`src/rtl/tetris_pkg.sv`:
```
// tetris_pkg: shared grid geometry, spawn location and piece-control FSM states
package tetris_pkg;
  localparam int ROWS = 22;
  localparam int COLS = 12;
  localparam int LOCK_DELAY = 2;
  localparam logic [4:0] SPAWN_ROW = 5'd1;
  localparam logic [3:0] SPAWN_COL = 4'd5;
  typedef enum logic [2:0] {IDLE, SPAWN, ACTIVE, LOCK_WAIT, LOCK, OVER} state_t;
endpackage

```
`src/rtl/btn_edge.sv`:
```
// btn_edge: registers a raw button level and emits a one-cycle pulse on its rising edge
module btn_edge (
  input  logic clk,
  input  logic reset,
  input  logic btn,
  output logic pulse
);
  logic [1:0] hist;
  always_ff @(posedge clk)
    if (reset) hist <= '0;
    else hist <= {hist[0], btn};
  assign pulse = hist[0] & ~hist[1];
endmodule

```
`src/rtl/piece_move_ctrl.sv`:
```
// piece_move_ctrl: falling-piece FSM, move arbitration and pointer register for a grid game
module piece_move_ctrl #(
  parameter int ROWS = tetris_pkg::ROWS,
  parameter int COLS = tetris_pkg::COLS,
  parameter int LOCK_DELAY = tetris_pkg::LOCK_DELAY
) (
  input  logic       clk,
  input  logic       reset,
  input  logic       start,
  input  logic       btn_left,
  input  logic       btn_right,
  input  logic       btn_down,
  input  logic       drop_tick,
  input  logic       free_left,
  input  logic       free_right,
  input  logic       free_below,
  input  logic       spawn_free,
  output logic [4:0] row_out,
  output logic [3:0] col_out,
  output logic       newgen,
  output logic       lock_we,
  output logic       game_over
);
  import tetris_pkg::*;
  localparam int CW = (LOCK_DELAY < 1) ? 1 : $clog2(LOCK_DELAY + 1);
  localparam logic [CW-1:0] LD = CW'(LOCK_DELAY);
  localparam logic [4:0] ROW_MAX = 5'(ROWS - 2);
  localparam logic [3:0] COL_MAX = 4'(COLS - 2);
  state_t state;
  logic [CW-1:0] lock_cnt, cnt_inc;
  logic lf_e, rt_e, dn_e;
  logic mv_en, take_drop, take_down, take_left, take_right;
  logic [4:0] row_nxt;
  logic [3:0] col_nxt;
  btn_edge u_left  (.clk(clk), .reset(reset), .btn(btn_left),  .pulse(lf_e));
  btn_edge u_right (.clk(clk), .reset(reset), .btn(btn_right), .pulse(rt_e));
  btn_edge u_down  (.clk(clk), .reset(reset), .btn(btn_down),  .pulse(dn_e));
  // one winner per cycle: drop > down > left > right, losers are dropped
  always_comb begin
    mv_en = (state == ACTIVE) || (state == LOCK_WAIT);
    take_drop = mv_en && drop_tick;
    take_down = mv_en && !drop_tick && dn_e;
    take_left = mv_en && !drop_tick && !dn_e && lf_e;
    take_right = mv_en && !drop_tick && !dn_e && !lf_e && rt_e;
    row_nxt = ((take_drop || take_down) && free_below && row_out < ROW_MAX) ? row_out + 5'd1 : row_out;
    col_nxt = (take_left && free_left && col_out > 4'd1) ? col_out - 4'd1 :
              (take_right && free_right && col_out < COL_MAX) ? col_out + 4'd1 : col_out;
    cnt_inc = (lock_cnt == LD) ? LD : lock_cnt + CW'(1);
  end
  always_ff @(posedge clk) begin
    if (reset) begin
      state <= IDLE;
      row_out <= SPAWN_ROW;
      col_out <= SPAWN_COL;
      newgen <= 1'b0;
      lock_we <= 1'b0;
      game_over <= 1'b0;
      lock_cnt <= '0;
    end else begin
      newgen <= 1'b0;
      lock_we <= 1'b0;
      row_out <= row_nxt;
      col_out <= col_nxt;
      case (state)
        IDLE: if (start) state <= SPAWN;
        SPAWN:
          if (spawn_free) begin
            state <= ACTIVE;
            newgen <= 1'b1;
            row_out <= SPAWN_ROW;
            col_out <= SPAWN_COL;
          end else begin
            state <= OVER;
            game_over <= 1'b1;
          end
        ACTIVE:
          if (drop_tick && !free_below) begin
            state <= LOCK_WAIT;
            lock_cnt <= '0;
          end
        LOCK_WAIT:
          if (free_below) state <= ACTIVE;
          else if (drop_tick) begin
            lock_cnt <= cnt_inc;
            if (cnt_inc == LD) state <= LOCK;
          end else if (dn_e) state <= LOCK;
        // lock_we fires on leaving LOCK so a reset during LOCK suppresses the write
        LOCK: begin
          lock_we <= 1'b1;
          state <= SPAWN;
        end
        OVER:
          if (start) begin
            state <= SPAWN;
            game_over <= 1'b0;
          end
        default: state <= IDLE;
      endcase
    end
  end
endmodule
```
`config.mk`:
```
export PLATFORM = ihp-sg13g2
export DESIGN_NAME = piece_move_ctrl
export DESIGN_NICKNAME = d
export VERILOG_FILES = /design/src/rtl/tetris_pkg.sv /design/src/rtl/btn_edge.sv /design/src/rtl/piece_move_ctrl.sv
export SDC_FILE = /design/constraint.sdc
export NUM_CORES = 1
export LEC_CHECK = 0
export BUFFER_PORTS_ARGS = -buffer_cell sg13g2_buf_2
export CELL_PAD_IN_SITES_DETAIL_PLACEMENT = 0
export CELL_PAD_IN_SITES_GLOBAL_PLACEMENT = 2
export CORE_MARGIN = 22
export CORE_UTILIZATION = 34
export CTS_BUF_LIST = sg13g2_buf_2
export DETAILED_ROUTE_END_ITERATION = 10
export PLACE_DENSITY_LB_ADDON = 0.1
export SLEW_MARGIN = 20
export SYNTH_ARGS = -nofsm -noshare
export SYNTH_HDL_FRONTEND = slang
export SYNTH_SLANG_ARGS = --single-unit
```
`constraint.sdc`:
```
create_clock -name clk -period 1.1 [get_ports clk]
set_input_delay 0 -clock clk [delete_from_list [all_inputs] [get_ports clk]]
set_output_delay 0 -clock clk [all_outputs]
set_load 0.01 [all_outputs]
```
# Word-level counts from Yosys, hierarchy flattened
# Cells that the tools add are included.
# classes
addsub	4
multipliers	0
div	0
magnitude_cmp	3
n_eq_ne	15
shifts	0
muxes	25
bitwise_logic	7
n_reduce_logical	28
# op_table
operator	count
3-bit 2-to-1 mux	7
4-bit 2-to-1 mux	4
5-bit 2-to-1 mux	3
3-bit one-hot mux with 5 select lines	1
1-bit logical AND	14
2-bit 2-to-1 mux	4
2-bit inequality test, second input constant	4
4-bit AND reduction	2
3-bit by 2-bit == test with 1-bit output, second input constant	2
3-bit == test, second input constant	2
5-bit by 1-bit adder with 5-bit output, second input constant	1
5-bit less-than comparator, second input constant	1
4-bit by 1-bit adder with 4-bit output, second input constant	1
2-bit == test, second input constant	2
4-bit by 1-bit > comparator with 1-bit output, second input constant	1
1-bit logical NOT	4
4-bit less-than comparator, second input constant	1
1-bit 2-to-1 mux	4
2-bit by 1-bit inequality test with 1-bit output, second input constant	2
4-bit by 3-bit inequality test with 1-bit output, second input constant	1
4-bit inequality test, second input constant	1
1-bit NOT	4
2-bit one-hot mux with 2 select lines	1
2-bit nonzero test	2
other kinds (9)	13
# totals
ff_bits	23
latch_bits	0
mem_bits_rw	0
mem_bits_ro	0
input_bits	11
memories	0

# Longest topological paths before layout
# Gate-level depths: netlist of the first run.
# logic_depth
depth_word	12
depth_mapped	6

# Cells and area by module
# A second synthesis of the first run with hierarchy kept.
# unflattened
hier_cells	130
hier_area_um2	2202.6
# modules_own_cells
module	instances	cells_each	area_per_inst_um2	seq_area_each_um2
piece_move_ctrl	1	112	1772.6	832.8
btn_edge	3	6	143.3	98.0

# Least setup slack after synthesis of the first run
# Ideal clock, no wire load.
# synth_path
path_kind	flip-flop to flip-flop
startpoint	reg state[1]
endpoint	reg row_out[4]
setup_ns	0.126
arrival_ns	0.895
slack_ns	0.079
stages_incl_launch_ff	7
path_cell_list	dfrbpq_1 buf_16 nand3b_1 a221oi_1 and2_2 nand4_1 a21oi_1
# synth_between
elab_chain_cells	10
word_cells_on_any_way	13
# synth_rtl
element	line	source
start, declared	piece_move_ctrl.sv:29	state_t state;
start signal, assigned	piece_move_ctrl.sv:52	state <= IDLE;
start signal, assigned	piece_move_ctrl.sv:65	IDLE: if (start) state <= SPAWN;
start signal, assigned	piece_move_ctrl.sv:68	state <= ACTIVE;
3-bit by 2-bit == test with 1-bit output	piece_move_ctrl.sv:40	mv_en = (state == ACTIVE) || (state == LOCK_WAIT);
1-bit logical OR	piece_move_ctrl.sv:40	
1-bit logical AND (2 in a row)	piece_move_ctrl.sv:42	take_down = mv_en && !drop_tick && dn_e;
1-bit logical OR	piece_move_ctrl.sv:45	row_nxt = ((take_drop || take_down) && free_below && row_out < ROW_MAX) ? row_out + 5'd1 : row_out;
1-bit logical AND (2 in a row)	piece_move_ctrl.sv:45	
5-bit 2-to-1 mux	piece_move_ctrl.sv:45	
5-bit 2-to-1 mux	piece_move_ctrl.sv:67	if (spawn_free) begin
5-bit 2-to-1 mux *	piece_move_ctrl.sv:64	case (state)
end signal, assigned	piece_move_ctrl.sv:62	row_out <= row_nxt;
end, declared	piece_move_ctrl.sv:18	output logic [4:0] row_out,
# Mark *: on every way between the ends. The rest lies on a longest branch, timed or not.
# A chain may end at the register's enable or synchronous reset.

# Final worst setup path of the first run
# layout_path
startpoint	reg col_out[1]
endpoint	reg col_out[1]
# layout_between
elab_chain_cells	6
word_cells_on_any_way	10
# layout_rtl
element	line	source
start, declared	piece_move_ctrl.sv:19	output logic [3:0] col_out,
start signal, assigned	piece_move_ctrl.sv:63	col_out <= col_nxt;
4-bit less-than comparator	piece_move_ctrl.sv:47	(take_right && free_right && col_out < COL_MAX) ? col_out + 4'd1 : col_out;
1-bit logical AND	piece_move_ctrl.sv:47	
4-bit 2-to-1 mux	piece_move_ctrl.sv:47	
4-bit 2-to-1 mux *	piece_move_ctrl.sv:46	col_nxt = (take_left && free_left && col_out > 4'd1) ? col_out - 4'd1 :
4-bit 2-to-1 mux	piece_move_ctrl.sv:67	
4-bit 2-to-1 mux *	piece_move_ctrl.sv:64	
# Marked as above.

==> results of run 1 <==
cells by family (layout without fill, tap and decap cells):
family | count (synthesis) | count (layout) | synth area share [%]
AND/OR/NAND/NOR | 61 | 61 | 27.6
AO/OA/AOI/OAI | 23 | 23 | 10.2
buffers and inverters | 11 | 56 | 5.60
multiplexers | 2 | 2 | 1.67
XOR/XNOR | 4 | 4 | 2.68
other | 1 | 23 | 0.334
flip-flops | 23 | 23 | 51.9
timing repair:
| item | 4_1_cts | 5_1_grt |
|---|---|---|
| setup buffers | 0 | 4 |
| setup endpoints to repair | 0 | 7 |
| hold buffers | 4 | 1 |
| resized for setup | 0 | 3 |
| hold endpoints to repair | 7 | 1 |
Yosys cell counts (3+ instances only):
master / n / area share (%)
dfrbpq_1: 23 / 52
nand2b_1: 3 / 1.3
o21ai_1: 11 / 4.6
nor2b_1: 9 / 3.8
nand3b_1: 5 / 2.9
nor3_1: 7 / 2.9
a21oi_1: 9 / 3.8
nor2_1: 8 / 2.7
nand2_1: 7 / 2.3
inv_1: 7 / 1.8
nand3_1: 4 / 1.7
nand4_1: 3 / 1.5
sequential cells by signal, summed over array words and instances, names as in the netlist:
| register | count |
|---|---|
| newgen | 1 |
| u_left.hist | 2 |
| game_over | 1 |
| row_out | 5 |
| col_out | 4 |
| u_down.hist | 2 |
| lock_we | 1 |
| u_right.hist | 2 |
| lock_cnt | 2 |
| state | 3 |
path summary, 6_finish.rpt:
kind | slack, ns | from | end
worst max-delay path | 0.07 | col_out[1] | col_out[1]
worst min-delay path | 0.03 | start | state[2]
worst max register to register | 0.07 | col_out[1] | col_out[1]
worst min register to register | 0.28 | u_left.hist[0] | u_left.hist[1]
routing by layer:
layer / track usage [%] / part of all wire, % / vias up
Metal1: - / - / 559
Metal2: 7.86 / 53 / 416
Metal3: 6.25 / 47 / 0
Metal4: 0 / 0 / 0
Metal5: 0 / 0 / -
report_power, final:
| part | internal [mW] | switching, mW |
|---|---|---|
| Sequential | 1.14 | 0.0131 |
| Clock | 0.0938 | 0.175 |
| Combinational | 0.0652 | 0.0715 |
critical path, stage by stage, from the launching register on:
cell and delay [ns]:
dfrbpq_2 0.20, o21ai_1 0.11, nand4_1 0.13, buf_2 0.11, or4_1 0.17, a21o_1 0.12
a21oi_1 0.06
layout make-up:
class,instances,area (µm²)
clock inverters,1,5.44
repair buffers,43,399
multi-input cells,90,914
fillers,378,3320
inverters,7,38.1
tie cells,23,167
clock buffers,5,45.4
flip-flops and latches,23,1130
stage by stage:
stage | hold WS [ns] | instances | setup TNS, ns | area [µm²] | utilization [%]
finish | 0.0251 | 192 | 0 | 2700 | 44.8
global route | 0.0197 | 192 | -0.0182 | 2700 | 44.8
CTS | 0.00155 | 187 | 0 | 2650 | 44.0
detailed placement | 0.154 | 177 | 0 | 2530 | 42.0
global placement | 0.153 | 177 | 0 | 2530 | 42.0
floorplan | 0.0563 | 147 | 0 | 2330 | -
placed cells by master (no fill, tap or decap), types with 2 or more instances in the layout:
cell type and count:
nand2b_1 3, nand2_1 7, nor2_1 8, a21oi_1 9, or2_1 2, nor3_1 7
buf_2 28, o21ai_1 11, dfrbpq_1 20, dfrbpq_2 3, xor2_1 2, nand4_1 3
or3_1 2, buf_1 15, and2_1 2, xnor2_1 2, tiehi 23, a21o_1 2
nor4_1 2, inv_1 8, nor2b_1 9, nand3_1 4, nand3b_1 5, dlygate4sd3_1 5
mux2_1 2
==> run metrics, run 1 <==
routed len/inst 18.6 µm; DP Wirelength 2850 µm; worst min-delay path class in -> reg; DIE AREA around 15000 µm²; via count between 900 and 1000; final WL 3570 µm; Design Power between 1.5 and 2 mW; TritonCTS Sinks 23; TritonCTS Buffers 5; Metal4 WL 0 µm; Max IR drop VDD 3.77 mV; crit path capture type flip-flop; first drt pass iteration count 3; Mapped Area 2170 µm²; CP required 1.18 ns; CTS tree done; H-tree depth 2; starting density of the core 36.0%; clk buf depth 2; All-Layer GR Usage 3.48%; # IOs 23; residual DRC count 0; sequential share of the synthesized area 51.9%; Die H 124 µm; initial antenna violation count 0; min Tclk post-route 1.03 ns; Setup violations, final 0; status completed; RePlAce Congestion 0.494; Clock Pin Slew Worst Setup and Hold Paths 0.07 ns; pwr dens 578 nW/µm²; Slew Viols, Final 0; startpoint types flip-flop; Pleak between 200 and 250 nW; share of layout cells above drive strength 1 18.2%; final period utilization 93.6%; clock latency at the later pin of the worst-skew pair 0.21 ns; CTS root buf buf_2; Netlist cell types 32; fmax 971 MHz; Post-Place Setup Slack 0.0339 ns; Synth warnings 1; Synth Instances 125; Worst Tran Pin Value 0.216 ns; vias in the first global route 1011; max_slew headroom 91.4%; Metal2 WL roughly 1900 µm; RSZ-0062 raised after global routing yes; first-pass GRT wire length about 6000 µm; Post-Syn Area per Cell 17.4 µm²; Metal3 WL 1680 µm; 1st-iter DRT viols 67; IO Port Bufs 22; largest net degree at the start of global routing 9; setup ws final roughly 0.071 ns; clock skew 0.0110 ns; crit path kind reg -> reg; Hold Path Depth 3; Area growth syn-to-layout 24.5%; Post-synth top flop dfrbpq_1; CP arrival about 1.1 ns; max-fanout violation count 0; count of state elements after synthesis 23; Vias/cell between 5 and 6; # nets final 204; Horiz. Die Dim 124 µm; CP Max Fanout 3; tap cells 0; Core Area ~6000 µm²; r2r worst-path depth 6; max-cap violation count 0; Routed Antenna Nets 0; row count 20; endpoints failing hold 0; gr ovfl total 0; diode count 0
Power figures use the tool's default switching activity.
==> run 2, diff against run 1 <==
- ABC_AREA: default -> 1
- CORE_UTILIZATION: 34 -> 32
==> run metrics, run 2 <==
vias in the first global route 1020 (+0.89%); most common cell after layout, fill and taps aside buf_2; clock skew 0.00576 ns (-0.00522 ns); Slew Viols, Final 0 (unchanged); CP max stage delay 0.21 ns (about the same); post-synthesis simple-gate area fraction 32.0% (+4.4 points); share of layout cells above drive strength 1 23.1% (+4.8 points); Mapped Area 2140 µm² (-1.6%); first-pass GRT wire length 5950 µm (+2.0%); most frequent cells in the layout buf_2, tiehi, dfrbpq_1, inv_1; xor/xnor share of the synthesized area 1.36% (-1.3 points); DIE AREA 15800 µm² (+2.9%); clk buf depth 2 (unchanged); status completed; RSZ-0062 raised after global routing yes; Synth area leaders dfrbpq_1, nand2_1, a21oi_1; 1st-iter DRT viols 39 (-42%); TritonCTS Sinks 23 (unchanged); Horiz. Die Dim 126 µm (+1.5%); Post-Place Setup Slack 0.0362 ns (+0.00227 ns); largest family of logic cells by synthesized area simple AND/OR/NAND/NOR gates; Area growth syn-to-layout 27.2%; sequential share of the synthesized area 52.8% (+0.84 points); Synth top cells by count dfrbpq_1, nand2_1, inv_1; Layout fillers 414 (+9.5%); Setup crit start state[1]; Clock Pin Slew Worst Setup and Hold Paths 0.07 ns (about the same); routed len/inst 17.5 µm (-5.8%); Util after Layout 41.9% (-2.9 points); min Tclk post-route 1.04 ns (+0.00665 ns); initial antenna violation count 0 (unchanged); # nets final 220 (+7.8%); CP Max Fanout 4 (+1); IO Port Bufs 22 (unchanged); final WL 3650 µm (+2.0%); Synth area leader dfrbpq_1; Post-Syn Area per Cell 14.7 µm² (-15%); Largest Register row_out; startpoint types flip-flop; hold path startpoint spawn_free; Largest register FFs 5 (unchanged); Top Registers row_out x5, col_out x4, state x3; Pleak 243 nW (+13%); critical path, cell by cell inv_4, nor2_2, nand3_1, nor2_2, nand2_2, nor3_2, nand2_2, a21oi_2; Design Power 1.94 mW (+24%); crit path kind reg -> reg; Vias/cell 4.69 (-7.6%); tap cells 0 (unchanged); Synth top area share 52.8% (+0.84 points); # IOs 23 (unchanged); largest net degree at the start of global routing 9 (unchanged); DP Wirelength 2850 µm (about the same); Core Area 6480 µm² (+7.5%); max-cap violation count 0 (unchanged); hold slack final 0.0454 ns (+0.0202 ns); worst min-delay path class in -> reg; residual DRC count 0 (unchanged); Post-synth top flop dfrbpq_1; Synth Instances 145 (+16%); max-fanout violation count 0 (unchanged); Synth warnings 1 (unchanged); CP required 1.18 ns (about the same); H-tree depth 2 (unchanged); diode count 0 (unchanged); Worst Tran Pin Value 0.213 ns (-0.00274 ns); row count 21 (+5.0%); max_slew headroom 91.5% (+0.11 points); setup ws final 0.0639 ns (-0.00665 ns); Setup violations, final 0 (unchanged); Netlist cell types 22 (-31%); endpoints failing hold 0 (unchanged); r2r startpoint state[1]; CTS root buf buf_2; CTS tree done; cell area after placement 2530 µm² (about the same); gr ovfl total 0 (unchanged); All-Layer GR Usage 3.46% (-0.027 points); count of state elements after synthesis 23 (unchanged); final period utilization 94.2% (+0.60 points); Routed Antenna Nets 0 (unchanged); crit path capture type flip-flop; Die H 126 µm (+1.5%); Final Cell Area 2720 µm² (+0.54%); clock latency at the later pin of the worst-skew pair 0.20 ns (about the same); fmax 965 MHz (-0.64%); CP arrival 1.12 ns (about the same); via count 976 (+0.10%); RePlAce Congestion 0.474 (-4.0%); first drt pass iteration count 4 (+1); Slowest cell on crit path dfrbpq_2; Compound-Gate Fraction of Synth Area 7.22% (-3.0 points); pwr dens 715 nW/µm² (+24%); proportion of synthesized area in mux cells 0% (-1.7 points); Max IR drop VDD 6.38 mV (+69%); most common cell in the netlist dfrbpq_1; starting density of the core 33.0% (-3.1 points); TritonCTS Buffers 5 (unchanged)
[run 2: cell types whose count changed in the layout (fill, tap and decap cells not counted), sizes merged, moves of 6 or more]
cell,before,now
buf,43,37
inv,8,23
nand2,7,22
nand3,4,12
nor2,8,21
o21ai,11,3
[run 2: cell type report]
class,count,area (µm²),share of cell area [%]
flip-flops and latches,23,1130,41.6
multi-input cells,98,902,33.2
repair buffers,36,337,12.4
tie cells,23,167,6.15
inverters,22,129,4.74
clock buffers,5,45.4,1.67
clock inverters,1,5.44,0.200
[run 2: report_power, final]
group / internal, mW / total, mW / switching [mW]
clock: 0.0940 / 0.273 / 0.179
combinational: 0.159 / 0.405 / 0.246
sequential: 1.22 / 1.26 / 0.0399
[run 2: logic make-up after synthesis]
family          count (synthesis)
xor+xnor                        2
buf+inv                        23
flops                          23
compound gates                 17
simple gates                   79
other cells                     1
[run 2: worst max-delay path, delay by kind of cell (launching register included)]
family	cells	cell delay, ns
flops	1	0.21
buf+inv	1	0.03
compound gates	1	0.06
simple gates	6	0.62
[run 2: path summary, 6_finish.rpt]
path	endpoint	slack, ns	depth (start not counted)
max reg2reg	row_out[4]	0.06	8
min	newgen	0.05	5
max	row_out[4]	0.06	8
min reg2reg	u_left.hist[1]	0.27	1
[run 2: stage by stage]
stage / std cells / TNS (ns)
2_1_floorplan: 167 / 0
3_3_place_gp: 194 / 0
3_5_place_dp: 194 / 0
4_1_cts: 204 / 0
5_1_grt: 208 / -0.203
6_report: 208 / 0
[run 2: repair_timing]
action | CTS | global route
hold buffers | 4 | 0
hold endpoints to repair | 9 | 0
resized for setup | 0 | 11
setup buffers | 0 | 4
setup endpoints to repair | 0 | 8
[run 2: metal layers]
layer	share of wire (%)	GRT usage (%)	routed length (µm)
Metal2	57	9.23	2070
Metal3	41	5.13	1510
Metal4	1.9	0	68
Metal5	0	0	0
==> run 3, diff against run 2 <==
- CORE_MARGIN: 22 -> default
==> run metrics, run 3 (synthesis results as in run 2) <==
status completed; clock latency at the later pin of the worst-skew pair 0.20 ns (about the same); Top Registers row_out x5, col_out x4, state x3; largest net degree at the start of global routing 9 (unchanged); non-filler instance count after layout 215 (+3.4%); Clock Pin Slew Worst Setup and Hold Paths 0.07 ns (about the same); worst min-delay path class in -> reg; Worst Tran Pin Value 0.197 ns (-0.0158 ns); Max IR drop VDD 5.72 mV (-10%); Slew Viols, Final 0 (unchanged); Horiz. Die Dim 117 µm (-7.2%); pwr dens 703 nW/µm² (-1.6%); # nets final 227 (+3.2%); RSZ-0062 raised after global routing yes; Vias/cell 4.78 (+1.8%); TritonCTS Buffers 5 (unchanged); Largest Register row_out; Routed Antenna Nets 0 (unchanged); CP Max Fanout 4 (unchanged); hold path startpoint spawn_free; crit path capture type flip-flop; Area growth syn-to-layout 30.1%; CTS tree done; sum of negative setup slack 0 ns (unchanged); most frequent cells in the layout buf_2, tiehi, dfrbpq_1, inv_1, buf_1; share of layout cells above drive strength 1 24.2% (+1.1 points); Pleak 237 nW (-2.4%); TritonCTS Sinks 23 (unchanged); first-pass GRT wire length 5640 µm (-5.2%); Largest register FFs 5 (unchanged); min Tclk post-route 1.05 ns (+0.0120 ns); 1st-iter DRT viols 38 (-2.6%); All-Layer GR Usage 3.80% (+0.34 points); r2r worst-path depth 8 (unchanged); CP required 1.19 ns (about the same); Worst Hold End game_over; hold slack final 0.0396 ns (-0.00578 ns); diode count 0 (unchanged); fmax 954 MHz (-1.1%); DIE AREA 13600 µm² (-14%); final period utilization 95.3% (+1.1 points); R2R Setup Slk 0.05 ns (about the same); residual DRC count 0 (unchanged); final WL 3650 µm (+0.16%); clock skew 0.00908 ns (+0.00332 ns); initial antenna violation count 0 (unchanged); clk buf depth 2 (unchanged); gr ovfl total 0 (unchanged); # IOs 23 (unchanged); Die H 117 µm (-7.2%); Hold Path Depth 4 (-1); vias in the first global route 1036 (+1.6%); row count 21 (unchanged); endpoints failing hold 0 (unchanged); max-fanout violation count 0 (unchanged); via count 1027 (+5.2%); CTS root buf buf_2; DP Wirelength 2800 µm (-1.5%); max-cap violation count 0 (unchanged); IO Port Bufs 22 (unchanged); max_slew headroom 92.1% (+0.63 points); RePlAce Congestion 0.476 (+0.42%); worst r2r dst col_out[2]; starting density of the core 33.2% (+0.20 points); startpoint types flip-flop; setup ws final 0.0519 ns (-0.0120 ns); Placed Cells 194 (unchanged); r2r startpoint state[1]; Setup violations, final 0 (unchanged); most common cell after layout, fill and taps aside buf_2; Post-Place Setup Slack 0.0350 ns (-0.00116 ns); Core Area 6440 µm² (-0.59%); H-tree depth 2 (unchanged); tap cells 0 (unchanged); first drt pass iteration count 4 (unchanged); crit path kind reg -> reg; CP arrival 1.14 ns (+0.02 ns); routed len/inst 17.0 µm (-3.1%)
[run 3: worst max-delay path by stage]
stage	slack, ns	end	start	cells past startpoint
global route	-0.08	row_out[4]	state[1]	8
global placement	0.04	col_out[3]	state[1]	7
floorplan	0.14	col_out[3]	state[1]	7
detailed placement	0.04	col_out[3]	state[1]	7
CTS	0.007	col_out[3]	state[1]	7
finish	0.05	col_out[2]	state[1]	8
[run 3: metal layers]
metal,vias up,wire [µm],GRT usage [%]
Metal1,596,-,-
Metal2,412,2070,9.61
Metal3,19,1500,6.06
Metal4,0,84,0
Metal5,-,0,0
[run 3: through the flow]
step	total power, mW	cell area, µm²	utilization, %
finish	1.95	2780	43.1
global route	2.06	2780	43.1
CTS	1.93	2650	41.1
detailed placement	1.65	2530	39.3
global placement	1.65	2530	39.3
floorplan	1.53	2300	-
[run 3: critical path, cell delays in order, from the launching register on]
cell      delay, ns
dfrbpq_2       0.23
inv_4          0.03
nor2_2         0.09
nand3_1        0.15
nor2_2         0.11
nand3_1        0.17
nand2_1        0.07
nand2_1        0.05
nand3_1        0.04
[run 3: repair_timing]
item,4_1_cts,5_1_grt
endpoints found under the setup margin,0,9
hold buffers,4,0
setup buffers,0,11
hold endpoints to repair,9,0
gates resized for setup,0,15
[run 3: area by class of cell]
cell class / count / area, µm²
clock buffer: 5 / 45.4
fill: 420 / 3660
tie: 23 / 167
sequential: 23 / 1130
inverter: 22 / 129
timing repair buffer: 43 / 388
multi-input combinational: 98 / 913
clock inverter: 1 / 5.44
[run 3: report_power, final]
part | total (mW) | internal (mW) | switching [mW]
combinational | 0.413 | 0.168 | 0.245
clock | 0.273 | 0.0939 | 0.179
sequential | 1.27 | 1.22 | 0.0434
